**src/rtl/uart_cmd_pkg.sv**
```systemverilog
// Shared constants and types for the UART command parser.
package uart_cmd_pkg;

    localparam logic [7:0] ASCII_CR   = 8'h0D;
    localparam logic [7:0] ASCII_LF   = 8'h0A;
    localparam logic [7:0] ASCII_M    = 8'h4D;
    localparam logic [7:0] ASCII_C    = 8'h43;
    localparam logic [7:0] ASCII_P    = 8'h50;
    localparam logic [7:0] ASCII_ZERO = 8'h30;
    localparam logic [7:0] ASCII_ONE  = 8'h31;
    localparam logic [7:0] ASCII_NINE = 8'h39;
    localparam logic [7:0] ASCII_K    = 8'h4B;
    localparam logic [7:0] ASCII_E    = 8'h45;
    localparam logic [7:0] ASCII_B    = 8'h42;

    typedef enum logic [2:0] {
        ST_IDLE      = 3'd0,
        ST_GOT_M     = 3'd1,
        ST_GOT_C     = 3'd2,
        ST_GOT_C_ARG = 3'd3,
        ST_GOT_P     = 3'd4,
        ST_DISCARD   = 3'd5
    } parser_state_e;

    function automatic logic is_term(input logic [7:0] b);
        return (b == ASCII_CR) || (b == ASCII_LF);
    endfunction

    function automatic logic is_digit(input logic [7:0] b);
        return (b >= ASCII_ZERO) && (b <= ASCII_NINE);
    endfunction

endpackage

```
**src/rtl/uart_cmd_parser_rsp_buffer.sv**
```systemverilog
// Single-entry response holding register; a response arriving while full
// and not draining is dropped and flagged on rsp_overrun.
module rsp_buffer (
    input  logic       clk,
    input  logic       reset,
    input  logic       gen_valid,
    input  logic [7:0] gen_data,
    input  logic       rsp_ready,
    output logic [7:0] rsp_data,
    output logic       rsp_valid,
    output logic       rsp_overrun
);

    logic [7:0] data_q, data_d;
    logic       valid_q, valid_d;
    logic       overrun_q, overrun_d;

    // Load / drain / overrun decision
    always_comb begin
        data_d    = data_q;
        valid_d   = valid_q;
        overrun_d = 1'b0;
        if (valid_q && rsp_ready) begin
            valid_d = 1'b0;
        end else begin
            valid_d = valid_q;
        end
        if (gen_valid) begin
            if (valid_q && !rsp_ready) begin
                overrun_d = 1'b1;
            end else begin
                valid_d = 1'b1;
                data_d  = gen_data;
            end
        end else begin
            overrun_d = 1'b0;
        end
    end

    // Buffer state registers
    always_ff @(posedge clk or posedge reset) begin
        if (reset) begin
            data_q    <= 8'h00;
            valid_q   <= 1'b0;
            overrun_q <= 1'b0;
        end else begin
            data_q    <= data_d;
            valid_q   <= valid_d;
            overrun_q <= overrun_d;
        end
    end

    assign rsp_data    = data_q;
    assign rsp_valid   = valid_q;
    assign rsp_overrun = overrun_q;

endmodule

```
**src/rtl/uart_cmd_parser.sv**
```systemverilog
// ASCII command-line parser (M, C0/C1, P<digits>) driving the ultrasonic
// measurement controller and producing one response byte per line.
module uart_cmd_parser
    import uart_cmd_pkg::*;
#(
    parameter int unsigned MAX_DIGITS        = 5,
    parameter int unsigned MIN_PERIOD_MS     = 60,
    parameter int unsigned DEFAULT_PERIOD_MS = 100
) (
    input  logic        clk,
    input  logic        reset,
    input  logic [7:0]  rx_data,
    input  logic        rx_valid,
    input  logic        sensor_busy,
    output logic        measure_start,
    output logic        cont_enable,
    output logic [15:0] period_ms,
    output logic        period_update,
    output logic [7:0]  rsp_data,
    output logic        rsp_valid,
    input  logic        rsp_ready,
    output logic        rsp_overrun
);

    parser_state_e state_q, state_d;
    logic [19:0]   acc_q, acc_d;
    logic [3:0]    cnt_q, cnt_d;
    logic          arg_q, arg_d;
    logic          measure_start_q, measure_start_d;
    logic          cont_enable_q, cont_enable_d;
    logic [15:0]   period_ms_q, period_ms_d;
    logic          period_update_q, period_update_d;
    logic          gen_valid_s;
    logic [7:0]    gen_data_s;
    logic          term_s;
    logic          period_ok_s;

    assign term_s      = is_term(rx_data);
    assign period_ok_s = (acc_q >= 20'(MIN_PERIOD_MS)) && (acc_q <= 20'd65535);

    // Parser next state, argument datapath and command execution
    always_comb begin
        state_d         = state_q;
        acc_d           = acc_q;
        cnt_d           = cnt_q;
        arg_d           = arg_q;
        measure_start_d = 1'b0;
        cont_enable_d   = cont_enable_q;
        period_ms_d     = period_ms_q;
        period_update_d = 1'b0;
        gen_valid_s     = 1'b0;
        gen_data_s      = ASCII_E;
        if (rx_valid) begin
            case (state_q)
                ST_IDLE: begin
                    if (rx_data == ASCII_M) begin
                        state_d = ST_GOT_M;
                    end else if (rx_data == ASCII_C) begin
                        state_d = ST_GOT_C;
                    end else if (rx_data == ASCII_P) begin
                        state_d = ST_GOT_P;
                        acc_d   = 20'd0;
                        cnt_d   = 4'd0;
                    end else if (term_s) begin
                        state_d = ST_IDLE;
                    end else begin
                        state_d = ST_DISCARD;
                    end
                end
                ST_GOT_M: begin
                    if (term_s) begin
                        state_d     = ST_IDLE;
                        gen_valid_s = 1'b1;
                        if (!sensor_busy) begin
                            measure_start_d = 1'b1;
                            gen_data_s      = ASCII_K;
                        end else begin
                            gen_data_s = ASCII_B;
                        end
                    end else begin
                        state_d = ST_DISCARD;
                    end
                end
                ST_GOT_C: begin
                    if ((rx_data == ASCII_ZERO) || (rx_data == ASCII_ONE)) begin
                        arg_d   = rx_data[0];
                        state_d = ST_GOT_C_ARG;
                    end else if (term_s) begin
                        state_d     = ST_IDLE;
                        gen_valid_s = 1'b1;
                    end else begin
                        state_d = ST_DISCARD;
                    end
                end
                ST_GOT_C_ARG: begin
                    if (term_s) begin
                        state_d       = ST_IDLE;
                        cont_enable_d = arg_q;
                        gen_valid_s   = 1'b1;
                        gen_data_s    = ASCII_K;
                    end else begin
                        state_d = ST_DISCARD;
                    end
                end
                ST_GOT_P: begin
                    if (is_digit(rx_data)) begin
                        if (cnt_q >= 4'(MAX_DIGITS)) begin
                            state_d = ST_DISCARD;
                        end else begin
                            acc_d = (acc_q * 20'd10) + {16'd0, rx_data[3:0]};
                            cnt_d = cnt_q + 4'd1;
                        end
                    end else if (term_s) begin
                        state_d     = ST_IDLE;
                        gen_valid_s = 1'b1;
                        // An empty argument or out-of-range value keeps the old period
                        if ((cnt_q != 4'd0) && period_ok_s) begin
                            period_ms_d     = acc_q[15:0];
                            period_update_d = 1'b1;
                            gen_data_s      = ASCII_K;
                        end else begin
                            gen_data_s = ASCII_E;
                        end
                    end else begin
                        state_d = ST_DISCARD;
                    end
                end
                ST_DISCARD: begin
                    if (term_s) begin
                        state_d     = ST_IDLE;
                        gen_valid_s = 1'b1;
                    end else begin
                        state_d = ST_DISCARD;
                    end
                end
                default: begin
                    state_d = ST_IDLE;
                end
            endcase
        end else begin
            state_d = state_q;
        end
    end

    // Parser and control-output registers
    always_ff @(posedge clk or posedge reset) begin
        if (reset) begin
            state_q         <= ST_IDLE;
            acc_q           <= 20'd0;
            cnt_q           <= 4'd0;
            arg_q           <= 1'b0;
            measure_start_q <= 1'b0;
            cont_enable_q   <= 1'b0;
            period_ms_q     <= 16'(DEFAULT_PERIOD_MS);
            period_update_q <= 1'b0;
        end else begin
            state_q         <= state_d;
            acc_q           <= acc_d;
            cnt_q           <= cnt_d;
            arg_q           <= arg_d;
            measure_start_q <= measure_start_d;
            cont_enable_q   <= cont_enable_d;
            period_ms_q     <= period_ms_d;
            period_update_q <= period_update_d;
        end
    end

    assign measure_start = measure_start_q;
    assign cont_enable   = cont_enable_q;
    assign period_ms     = period_ms_q;
    assign period_update = period_update_q;

    rsp_buffer u_rsp_buffer (
        .clk         (clk),
        .reset       (reset),
        .gen_valid   (gen_valid_s),
        .gen_data    (gen_data_s),
        .rsp_ready   (rsp_ready),
        .rsp_data    (rsp_data),
        .rsp_valid   (rsp_valid),
        .rsp_overrun (rsp_overrun)
    );

endmodule

```
**config.mk**
```make
export PLATFORM = asap7
export DESIGN_NAME = uart_cmd_parser
export DESIGN_NICKNAME = d
export VERILOG_FILES = /design/src/rtl/uart_cmd_pkg.sv /design/src/rtl/uart_cmd_parser_rsp_buffer.sv /design/src/rtl/uart_cmd_parser.sv
export SDC_FILE = /design/constraint.sdc
export NUM_CORES = 1
export LEC_CHECK = 0
export BUFFER_PORTS_ARGS = -buffer_cell BUFx2_ASAP7_75t_R
export CAP_MARGIN = 20
export CORE_MARGIN = 1.5
export CORE_UTILIZATION = 48
export CORNER = BC
export CTS_BUF_LIST = BUFx16f_ASAP7_75t_R
export DETAILED_ROUTE_END_ITERATION = 10
export GPL_ROUTABILITY_DRIVEN = 0
export HOLD_SLACK_MARGIN = 2.0
export PLACE_DENSITY = 0.77
export SLEW_MARGIN = 0
export SYNTH_ARGS = -nofsm -noshare
export SYNTH_HDL_FRONTEND = slang
export SYNTH_SLANG_ARGS = --single-unit
```
**constraint.sdc**
```tcl
# times in ps, capacitances in fF
create_clock -name clk -period 854 [get_ports clk]
set_clock_uncertainty 5 [all_clocks]
set_input_delay 85.4 -clock clk [delete_from_list [all_inputs] [get_ports clk]]
set_output_delay 85.4 -clock clk [all_outputs]
set_load 2 [all_outputs]
```
**asap7_excerpts/config.mk**
```make
# Excerpt of asap7/config.mk
# The design's config.mk overrides what is set with ?=.
export DONT_USE_CELLS          = *x1p*_ASAP7* *xp*_ASAP7*
export DONT_USE_CELLS          += SDF* ICG*
export MIN_ROUTING_LAYER       ?= M2
export MIN_CLK_ROUTING_LAYER   ?= M4
export MAX_ROUTING_LAYER       ?= M7
```
**asap7_excerpts/tech.lef**
```lef
# Excerpt of asap7/lef/asap7_tech_1x_201209.lef
LAYER M2
  TYPE ROUTING ;
  DIRECTION HORIZONTAL ;
  WIDTH 0.018 ;
  PITCH 0.045 0.036 ;
END M2
LAYER M3
  TYPE ROUTING ;
  DIRECTION VERTICAL ;
  PITCH 0.036 ;
  WIDTH 0.018 ;
END M3
LAYER M4
  TYPE ROUTING ;
  DIRECTION HORIZONTAL ;
  PITCH 0.048 ;
  WIDTH 0.024 ;
END M4
LAYER M5
  TYPE ROUTING ;
  DIRECTION VERTICAL ;
  PITCH 0.048 ;
  WIDTH 0.024 ;
END M5
LAYER M6
  TYPE ROUTING ;
  DIRECTION HORIZONTAL ;
  PITCH 0.064 ;
  WIDTH 0.032 ;
END M6
LAYER M7
  TYPE ROUTING ;
  DIRECTION VERTICAL ;
  PITCH 0.064 ;
  WIDTH 0.032 ;
  TYPE ROUTING ;
  DIRECTION VERTICAL ;
END M7
# Excerpt of asap7/lef/asap7sc7p5t_28_R_1x_220121a.lef
SITE asap7sc7p5t
  CLASS CORE ;
  SIZE 0.054 BY 0.270 ;
END asap7sc7p5t
```
**asap7_excerpts/setRC.tcl**
```tcl
# Excerpt of asap7/setRC.tcl
# Resistance in kohm and capacitance in fF, per um of wire. Final timing uses extracted values instead.
set_layer_rc -layer M2 -resistance 4.62311E-02 -capacitance 1.84542E-01
set_layer_rc -layer M3 -resistance 3.63251E-02 -capacitance 1.53955E-01
set_layer_rc -layer M4 -resistance 2.03083E-02 -capacitance 1.89434E-01
set_layer_rc -layer M5 -resistance 1.93005E-02 -capacitance 1.71593E-01
set_layer_rc -layer M6 -resistance 1.18619E-02 -capacitance 1.76146E-01
set_layer_rc -layer M7 -resistance 1.25311E-02 -capacitance 1.47030E-01
set_wire_rc -signal -resistance 3.23151E-02 -capacitance 1.73323E-01
set_wire_rc -clock -resistance 5.13971E-02 -capacitance 1.44549E-01
```
**asap7_excerpts/cells.lib**
```liberty
/* Excerpt of the cell library that the flow read, with its values unchanged. It holds, for a
   selection of cell families, the type with the most instances after synthesis (run 1). It also
   covers part of the worst setup path after layout (run 1). Delay tables are given for some arcs of
   that path. Of an arc's conditions, only those that set its delay on the path are kept. All files
   have the units and conditions of the first. Everything else is left out. */
/* asap7/lib/NLDM/asap7sc7p5t_INVBUF_RVT_FF_nldm_220122.lib.gz */
library (asap7sc7p5t_INVBUF_RVT_FF_nldm_211120) {
  delay_model : table_lookup;
  capacitive_load_unit (1,ff);
  leakage_power_unit : "1pW";
  time_unit : "1ps";
  voltage_unit : "1V";
  nom_temperature : 0;
  nom_voltage : 0.77;
  operating_conditions (PVT_0P77V_0C) {
    process : 1;
    temperature : 0;
    voltage : 0.77;
  }
  cell (INVx1_ASAP7_75t_R) {
    area : 0.04374;
    leakage_power () {
      value : 32.6162;
    }
    pin (Y) {
      direction : output;
      function : "!A";
    }
    pin (A) {
      direction : input;
      capacitance : 0.683716;
      rise_capacitance : 0.683678;
      fall_capacitance : 0.683716;
    }
  }
}
/* asap7/lib/NLDM/asap7sc7p5t_SIMPLE_RVT_FF_nldm_211120.lib.gz */
library (asap7sc7p5t_SIMPLE_RVT_FF_nldm_250407) {
  lu_table_template (delay_template_7x7) {
    variable_1 : input_net_transition;
    variable_2 : total_output_net_capacitance;
  }
  cell (AND2x2_ASAP7_75t_R) {
    area : 0.08748;
    pin (Y) {
      direction : output;
      function : "(A * B)";
      timing () {
        related_pin : "B";
        timing_sense : positive_unate;
        timing_type : combinational;
        cell_rise (delay_template_7x7) {
          index_1 ("5, 10, 20, 40, 80, 160, 320");
          index_2 ("1.44, 2.88, 5.76, 11.52, 23.04, 46.08, 92.16");
          values ( \
            "14.5526, 17.064, 21.3821, 29.3052, 44.6323, 75.0805, 135.871", \
            "16.0074, 18.5079, 22.8394, 30.7643, 46.0984, 76.553, 137.348", \
            "18.674, 21.1732, 25.5252, 33.439, 48.7714, 79.2408, 140.036", \
            "22.2, 24.7497, 29.1523, 37.1895, 52.5519, 83.0027, 143.811", \
            "26.787, 29.3834, 33.8191, 41.8233, 57.2419, 87.7866, 148.593", \
            "32.2677, 35.0826, 39.6322, 47.6557, 62.9111, 93.4601, 154.605", \
            "38.3376, 41.5458, 46.4652, 54.6509, 69.957, 100.328, 161.188" \
          );
        }
      }
    }
    pin (A) {
      direction : input;
      capacitance : 0.565527;
      rise_capacitance : 0.565527;
      fall_capacitance : 0.554236;
    }
    pin (B) {
      direction : input;
      capacitance : 0.577011;
      rise_capacitance : 0.576139;
      fall_capacitance : 0.577011;
    }
  }
  cell (NAND3x1_ASAP7_75t_R) {
    area : 0.16038;
    pin (Y) {
      direction : output;
      function : "(!A) + (!B) + (!C)";
      timing () {
        related_pin : "A";
        timing_sense : negative_unate;
        timing_type : combinational;
        cell_rise (delay_template_7x7) {
          index_1 ("5, 10, 20, 40, 80, 160, 320");
          index_2 ("0.72, 1.44, 2.88, 5.76, 11.52, 23.04, 46.08");
          values ( \
            "7.12961, 9.28674, 13.3664, 21.1675, 36.4305, 66.7343, 127.234", \
            "8.72899, 10.8343, 14.9172, 22.7867, 38.1283, 68.4893, 129.019", \
            "11.1919, 13.8669, 18.2093, 26.0992, 41.4956, 71.9561, 132.534", \
            "14.7761, 18.2424, 23.8799, 32.908, 48.3704, 78.898, 139.546", \
            "20.2389, 24.7138, 32.1917, 43.9108, 62.196, 92.8937, 153.411", \
            "28.9161, 34.7815, 44.5006, 59.8166, 83.8355, 120.64, 181.924", \
            "43.3181, 50.9037, 63.4919, 83.7438, 115.192, 163.625, 237.752" \
          );
        }
      }
    }
    pin (A) {
      direction : input;
      capacitance : 1.42068;
      rise_capacitance : 1.41627;
      fall_capacitance : 1.42068;
    }
    pin (B) {
      direction : input;
      capacitance : 1.38196;
      rise_capacitance : 1.38196;
      fall_capacitance : 1.33708;
    }
    pin (C) {
      direction : input;
      capacitance : 1.33341;
      rise_capacitance : 1.33341;
      fall_capacitance : 1.28371;
    }
  }
  cell (XNOR2x1_ASAP7_75t_R) {
    area : 0.17496;
    pin (Y) {
      direction : output;
      function : "(A * B) + (!A * !B)";
      timing () {
        related_pin : "B";
        timing_sense : positive_unate;
        timing_type : combinational;
        when : "A";
        cell_rise (delay_template_7x7) {
          index_1 ("5, 10, 20, 40, 80, 160, 320");
          index_2 ("0.72, 1.44, 2.88, 5.76, 11.52, 23.04, 46.08");
          values ( \
            "14.3222, 15.7682, 18.2231, 22.494, 30.3464, 45.5787, 75.8628", \
            "15.2475, 16.6891, 19.1478, 23.4367, 31.2991, 46.5346, 76.8268", \
            "16.9695, 18.4264, 20.9045, 25.2026, 33.086, 48.3294, 78.6228", \
            "19.5197, 21.0044, 23.5344, 27.9265, 35.9312, 51.2158, 81.4997", \
            "23.2016, 24.7284, 27.3424, 31.7906, 39.8175, 55.2088, 85.5677", \
            "27.9449, 29.6063, 32.3423, 36.9622, 45.0867, 60.4646, 90.863", \
            "33.4665, 35.3585, 38.4442, 43.3694, 51.7756, 67.3256, 97.8166" \
          );
        }
      }
    }
    pin (A) {
      direction : input;
      capacitance : 1.68122;
      rise_capacitance : 1.63658;
      fall_capacitance : 1.68122;
    }
    pin (B) {
      direction : input;
      capacitance : 1.69924;
      rise_capacitance : 1.68495;
      fall_capacitance : 1.69924;
    }
  }
  cell (XNOR2x2_ASAP7_75t_R) {
    area : 0.16038;
    cell_leakage_power : 154.365;
    leakage_power () {
      value : 154.365;
    }
    pin (Y) {
      direction : output;
      function : "(A * B) + (!A * !B)";
    }
    pin (A) {
      direction : input;
      capacitance : 1.08224;
      rise_capacitance : 1.07583;
      fall_capacitance : 1.08224;
    }
    pin (B) {
      direction : input;
      capacitance : 1.01434;
      rise_capacitance : 1.01434;
      fall_capacitance : 0.918217;
    }
  }
}
/* asap7/lib/NLDM/asap7sc7p5t_SEQ_RVT_FF_nldm_220123.lib */
library (asap7sc7p5t_SEQ_RVT_FF_nldm_220123) {
  cell (DFFASRHQNx1_ASAP7_75t_R) {
    area : 0.37908;
    leakage_power () {
      value : 190.671;
    }
    pin (QN) {
      direction : output;
      function : "IQN";
    }
    pin (CLK) {
      direction : input;
      capacitance : 0.503152;
      rise_capacitance : 0.503152;
      fall_capacitance : 0.502958;
    }
    pin (D) {
      direction : input;
      capacitance : 0.623429;
      rise_capacitance : 0.623429;
      fall_capacitance : 0.620511;
    }
    pin (RESETN) {
      direction : input;
      capacitance : 0.802909;
      rise_capacitance : 0.802909;
      fall_capacitance : 0.800303;
    }
    pin (SETN) {
      direction : input;
      capacitance : 1.16446;
      rise_capacitance : 1.16211;
      fall_capacitance : 1.16446;
    }
    ff (IQN,IQNN) {
      clear : "!SETN";
      clocked_on : "CLK";
      next_state : "!D";
      preset : "!RESETN";
    }
  }
}
```
# Use of the excerpt's cells after synthesis (run 1)
# synth_cells_by_type
lib_cell	n	area_um2
INVx1	70	3.062
DFFASRHQNx1	54	20.470
XNOR2x2	39	6.255
AND2x2	22	1.925
NAND3x1	5	0.802
XNOR2x1	4	0.700
other types (42)	332	35.254
all cells	526	68.468

# Worst setup path after layout (run 1), arc by arc
# With extracted wires. A load is pins plus wire; the timer also models wire resistance, so a delay can differ from the table's value at that load.
# layout_launch
path_kind	reg-to-reg
launch_clock_arrival_ps	34.1
# layout_path_arcs
lib_cell	pins	edge_in_out	wire_delay_in_ps	input_slew_ps	load_cap_fF	arc_delay_ps
DFFASRHQNx1	CLK to QN	rise to rise	0.0	12.0	11.78	74.7
XOR2x2	B to Y	rise to fall	0.9	80.6	1.92	33.0
NAND2x1	A to Y	fall to rise	0.2	11.3	1.74	12.6
FAx1	CI to CON	rise to fall	0.1	19.3	3.11	25.1
AO32x1	B2 to Y	fall to fall	0.2	38.7	1.58	33.8
NAND3x1	A to Y	fall to rise	0.2	14.4	1.23	11.4
AND2x2	B to Y	rise to rise	0.1	20.5	1.13	18.2
XNOR2x2	A to Y	rise to rise	0.1	7.7	2.49	23.0
AND4x2	B to Y	rise to rise	0.1	12.0	4.41	32.2
AND5x2	A to Y	rise to rise	0.8	22.2	2.97	28.7
AND3x2	C to Y	rise to rise	0.2	16.7	2.60	24.7
AND3x1	C to Y	rise to rise	0.3	14.0	1.75	21.8
XNOR2x1	B to Y	rise to rise	0.1	15.2	0.86	16.4
AO22x2	B2 to Y	rise to rise	0.1	12.3	0.90	16.9
# layout_path_end
t_arrival_ps	410.0
required_ps	868.3
slack_ps	458.3

==> metrics.txt, run 1 <==
Seq/Total Area, Yosys 0.2990; dpl ws 446.7 ps; row count 43; # port buffers 38; Clock Path Buffers 2; Warnings, synthesis 1; top_reg_cell synth DFFASRHQNx1; Routed WL per cell 1.855 um; area leader, netlist DFFASRHQNx1; n_diodes 0; maximum vdd drop 1.843 mV; DR iter-0 viols 127; I/O Pins 42; post-synth top area share 0.2990; Setup violations, final 0; Tcrit/Tclk final 0.4634; Sink Count 54; Worst Hold Class flop to flop; Die X 14.94 um; total gr overflow 0; Final WS setup 458.3 ps; die area 223.3 sq um; Hold Fails Final Rpt 0; total CTS buffers 5; post-DP HPWL 940.5 um; CTS tree built; Post-Syn Instances 526; Slew Limit Headroom 0.5164; share of cells above drive strength 1 0.3456; post-layout util 0.5444; Pleak 0.04602 uW; CP Capture Type flop; die height 14.94 um; Area Overhead vs Synth 9.667%; top post-synthesis cells by area DFFASRHQNx1 30%, XNOR2x2 9.1%, OA21x2 5.5%, NAND2x1 4.7%, INVx1 4.5%; RSZ-0062 raised after global routing false; WL M2 479 um; Cell Area, Synth 68.47 sq um; CP max FO 10; Via-to-Cell Ratio 6.987; unique cell type count in the Yosys netlist 48; GRT Util Overall 0.06864; M4 wire len 102 um; Max Cap Viol 0; status finished, final reports clean; nets 612; Worst-Skew Late Latency 34 ps; placeable core region 137.9 sq um; Slew Viols, Final 0; Setup Total Neg Slack 0 ps; worst-margin pin slew 154.7 ps; crit path time final 395.7 ps; Required @ worst endpoint 868 ps; CTS-repair resized insts 0; Vias 4765; crit path kind flop to flop; asr flop ratio synth 1.000; PwrDens 2747 mW/mm^2; Post-route DRC 0; Avg Cell Area, Syn 0.1302 sq um; DRT Pass-1 Iters 4; largest net degree at the start of global routing 55; f_max 2527 MHz; CP arrival 410 ps; Worst setup SP type flop; Setup Buffers After CTS 0; first-pass GRT wire length 2063 um; Reg clk slew, reported paths 12 ps; M3 wire length 651 um; Starting Density 0.4964; H-Tree Depth 2; vias in the first global route 4368; CTS Root Cell BUFx16f; final WL 1265 um; hold_buf cts 0; post-route ant nets 0; #FFs+latches synth 54
[kinds of logic after synthesis]
family / synth area share
simple gates: 0.2570
compound gates: 0.1966
buf+inv: 0.09157
xor+xnor: 0.1369
flops: 0.2990
fa+ha+maj: 0.01767
other cells: 0.001278
[cell usage after synthesis (9+ instances only)]
master	count
OR2x2	15
AND3x1	32
AND2x2	22
AO22x1	12
DFFASRHQNx1	54
NAND2x1	37
XOR2x2	14
INVx1	70
XNOR2x2	39
BUFx2	20
OR4x1	9
NOR2x1	20
AND4x1	17
OA21x2	37
OR3x1	13
AO21x1	25
[layout make-up]
class | count | area, sq um
Clock buffer | 5 | 1.604
Clock inverter | 3 | 0.2770
Fill cell | 679 | 62.84
Inverter | 73 | 3.237
Multi-Input combinational cell | 365 | 41.64
Sequential cell | 54 | 20.47
Tap cell | 86 | 2.508
Tie cell | 57 | 2.493
Timing Repair Buffer | 39 | 2.858
[sequential cells by signal (all words and copies together) (netlist names)]
signal / count
period_update: 1
u_rsp_buffer.rsp_overrun: 1
state_q: 3
cnt_q: 4
acc_q: 20
measure_start: 1
u_rsp_buffer.rsp_valid: 1
u_rsp_buffer.rsp_data: 5
period_ms: 16
arg_q: 1
cont_enable: 1
[path summary, 6_finish.rpt]
check | startpoint | end | slack, ps | depth (start not counted)
worst min-delay path | u_rsp_buffer.rsp_data[2] | u_rsp_buffer.rsp_data[2] | 34 | 1
min in group asynchronous | reset | period_ms[14] | 71 | 3
worst max-delay path | acc_q[3] | acc_q[18] | 458 | 13
worst min register to register | u_rsp_buffer.rsp_data[2] | u_rsp_buffer.rsp_data[2] | 34 | 1
max in group asynchronous | reset | period_ms[2] | 692 | 3
worst max register to register | acc_q[3] | acc_q[18] | 458 | 13
[routing by layer]
metal / part of all wire / global-route usage / up-vias
M1: - / - / 1826
M2: 0.38 / 0.1548 / 2658
M3: 0.51 / 0.1441 / 248
M4: 0.081 / 0.01590 / 33
M5: 0.025 / 0.01703 / 0
M6: 0 / 0 / 0
M7: 0 / 0 / -
[placed cells by master (no fill, tap or decap), drive strengths merged, types with 7 or more instances in the layout]
| master | n |
|---|---|
| AND2 | 22 |
| AND3 | 35 |
| AND4 | 20 |
| AO21 | 25 |
| AO22 | 17 |
| AOI21 | 7 |
| BUF | 44 |
| DFFASRHQN | 54 |
| INV | 76 |
| NAND2 | 37 |
| NOR2 | 20 |
| OA21 | 37 |
| OAI21 | 7 |
| OR2 | 15 |
| OR3 | 16 |
| OR4 | 10 |
| TIEHI | 54 |
| XNOR2 | 43 |
| XOR2 | 15 |
[per-stage QoR]
step | hold WS (ps) | instance area, sq um | instances | total power (uW)
after global routing | 35.31 | 75.09 | 682 | 212.9
after CTS | 34.68 | 75.09 | 682 | 207.1
after floorplan | 32.70 | 70.87 | 581 | 108.4
final | 34.20 | 75.09 | 682 | 206.2
after detailed placement | 34.46 | 73.21 | 674 | 110.9
after global placement | 34.41 | 73.21 | 674 | 110.4
[worst max-delay path, stage by stage, from the launching register on]
cell and delay [ps]:
DFFASRHQNx1 75, XOR2x2 33, NAND2x1 13, FAx1 25
AO32x1 34, NAND3x1 11, AND2x2 18, XNOR2x2 23
AND4x2 32, AND5x2 29, AND3x2 25, AND3x1 22
XNOR2x1 16, AO22x2 17
[power breakdown]
part | switching (uW) | leakage (uW) | internal (uW)
logic | 22.8 | 0.0386 | 19.6
registers | 6.67 | 0.00553 | 61.1
clock network | 40.2 | 0.00184 | 55.9
total | 69.6 | 0.0460 | 137
Power figures use the tool's default switching activity.
==> run 2: changes to the inputs <==
- clock period: 854 -> 400 ps (I/O delays scaled with it)
==> run 2 against run 1 <==
Effect of this change: non-clock buffer count increased by 11; largest power group unchanged; core utilization increased by 0.90 points; highest routed layer unchanged; register-to-register slack got worse by 440 ps; count of clock-buffer cells in the layout unchanged; final area increased by 1.7%; largest cell class unchanged; critical path type unchanged; setup slack got worse by 440 ps; clock power increased by 120%; routed wire length about the same; sequential power increased by 110%; hold slack got worse by 17 ps; maximum frequency increased by 4.0%.
==> metrics.txt, run 2 (same netlist as run 1, synthesis figures left out) <==
crit-path leading delay family simple AND/OR/NAND/NOR gates (unchanged); Clk pwr share 0.473 (was 0.466); nets 623 (was 612); Worst setup SP type flop (unchanged); CP Capture Type flop (unchanged); H-Tree Depth 2 (unchanged); launch point of the worst reg-to-reg path acc_q[1] (was acc_q[3]); Worst-Skew Late Latency 36 ps (was 34 ps); hold_buf cts 0 (unchanged); DRT Pass-1 Iters 4 (unchanged); Via-to-Cell Ratio 6.879 (was 6.987); hold slack 17.50 ps (was 34.20 ps); Area Overhead vs Synth 11.48% (was 9.667%); Worst Hold Class input port to flop (was flop to flop); crit path kind flop to flop (unchanged); Routed WL per cell 1.827 um (was 1.855 um); CTS-repair resized insts 0 (unchanged); commonest non-fill, non-tap cell in the layout INVx1 (unchanged); Required @ worst endpoint 413 ps (was 868 ps); maximum vdd drop 3.950 mV (was 1.843 mV); multi-input logic area 41.64 sq um (unchanged); post-route ant nets 0 (unchanged); DR iter-0 viols 129 (was 127); grt M4 use 0.01433 (was 0.01590); Hold Fails Final Rpt 0 (unchanged); Setup violations, final 0 (unchanged); die height 14.94 um (unchanged); global-route M2 utilization 0.1604 (was 0.1548); M3 Usage GRT 0.1440 (was 0.1441); max reg flops 20 (unchanged); share of cells above drive strength 1 0.3575 (was 0.3456); FF-to-FF End acc_q[18] (unchanged); Crit path largest cell delay 61 ps (was 75 ps); hold wc startpoint sensor_busy (was u_rsp_buffer.rsp_data[2]); Top reg by flops acc_q (unchanged); Net Switching 154.2 uW (was 69.61 uW); register area 20.47 sq um (unchanged); Reg clk slew, reported paths 13 ps (was 12 ps); CTS Root Cell BUFx16f (unchanged); RSZ-0062 raised after global routing false (unchanged); final WL 1266 um (was 1265 um); Pleak 0.04780 uW (was 0.04602 uW); worst-margin pin slew 131.9 ps (was 154.7 ps); Slew Viols, Final 0 (unchanged); worst r2r path cells 13 (unchanged); n_diodes 0 (unchanged); Switching Share 0.3442 (was 0.3375); total gr overflow 0 (unchanged); die area 223.3 sq um (unchanged); Max Cap Viol 0 (unchanged); crit path time final 380.3 ps (was 395.7 ps); row count 43 (unchanged); Crit-path slowest cell DFFASRHQNx1 (unchanged); Tcrit/Tclk final 0.9509 (was 0.4634); Hold EP measure_start (was u_rsp_buffer.rsp_data[2]); Starting Density 0.4964 (unchanged); Int Pwr 293.8 uW (was 136.6 uW); register share of total power 0.317 (was 0.329); post-DP HPWL 965.8 um (was 940.5 um); I/O Pins 42 (unchanged); cells along the critical path XOR2x2 -> NAND2x1 -> FAx1 -> AO32x1 -> NAND3x1 -> AND2x2 -> XNOR2x2 -> AND4x2 -> AND5x2 -> AND3x2 -> AND3x1 -> XNOR2x1 -> AO22x2 (unchanged); Sink Count 54 (unchanged); first-pass GRT wire length 2108 um (was 2063 um); Post-route DRC 0 (unchanged); vias in the first global route 4463 (was 4368); PwrDens 5870 mW/mm^2 (was 2747 mW/mm^2); status finished, final reports clean (unchanged); GRT Util Overall 0.06960 (was 0.06864); largest net degree at the start of global routing 55 (unchanged); Setup Total Neg Slack 0 ps (unchanged); WL M2 484 um (was 479 um); M4 wire len 98 um (was 102 um); Slew Limit Headroom 0.5877 (was 0.5164); worst hold stages 3 (was 1); CTS tree built (unchanged); grt peak-use layer M2 (unchanged); combinational share of power 0.209 (was 0.206); commonest cells after routing, fill and taps aside 70 x INVx1, 54 x DFFASRHQNx1, 54 x TIEHIx1 (unchanged); Die X 14.94 um (unchanged); fillcell total 693 (was 679); Vias 4767 (was 4765); M3 wire length 651 um (unchanged); WP buf/inv 0 (unchanged); Clock Path Buffers 2 (unchanged); r2r setup slk 20 ps (was 458 ps); f_max 2629 MHz (was 2527 MHz); total CTS buffers 5 (unchanged); placeable core region 137.9 sq um (unchanged); Setup Buffers After CTS 0 (unchanged); # port buffers 38 (unchanged); CP arrival 394 ps (was 410 ps); CP max FO 7 (was 10)
==> run 2: changes by cell type in the layout (fill, tap and decap cells not counted) <==
cell          before  now
CKINVDCx6p67       0    1
INVx3              1    0
BUFx3              1   12
==> run 2: power groups by stage <==
stage          sequential (uW)  clock (uW)  combinational (uW)
2_1_floorplan              140           0                91.5
3_3_place_gp               145           0                91.7
3_5_place_dp               145           0                93.5
4_1_cts                    142         213                93.6
5_1_grt                    143         219                98.3
6_report                   142         212                93.8
==> run 2: cell type report <==
class,instances,share of cell area
Tap cell,86,0.03286
Clock buffer,5,0.02101
Tie cell,57,0.03266
Clock inverter,3,0.007259
Multi-Input combinational cell,365,0.5456
Sequential cell,54,0.2682
Timing Repair Buffer,50,0.05005
Inverter,73,0.04241
==> run 2: worst max-delay path by stage <==
stage                     startpoint         to  cells after the start
after global routing        acc_q[1]  acc_q[18]                     13
final                       acc_q[1]  acc_q[18]                     13
after CTS                   acc_q[1]  acc_q[18]                     13
after global placement      acc_q[1]  acc_q[18]                     13
after detailed placement    acc_q[1]  acc_q[18]                     13
after floorplan             acc_q[4]  acc_q[18]                     13
==> run 2: worst min-delay path: stages <==
cell	delay, ps
BUFx2	12
INVx1	5
AND3x1	11
==> run 2: per-stage QoR <==
stage | setup slack, ps | util | cells | power (uW) | instance area, sq um
final | 19.65 | 0.5534 | 693 | 448.0 | 76.33
after global routing | 7.833 | 0.5534 | 693 | 460.4 | 76.33
after CTS | 20.93 | 0.5534 | 693 | 449.1 | 76.33
after detailed placement | 26.32 | 0.5377 | 685 | 238.3 | 74.17
after global placement | 31.78 | 0.5377 | 685 | 236.3 | 74.17
after floorplan | 43.04 | - | 581 | 231.5 | 70.87
==> run 2: per-layer routing <==
layer,share of wire,up-vias
M3,0.51,252
M6,0,0
M7,0,-
M2,0.38,2643
M4,0.077,26
M5,0.025,0
M1,-,1846
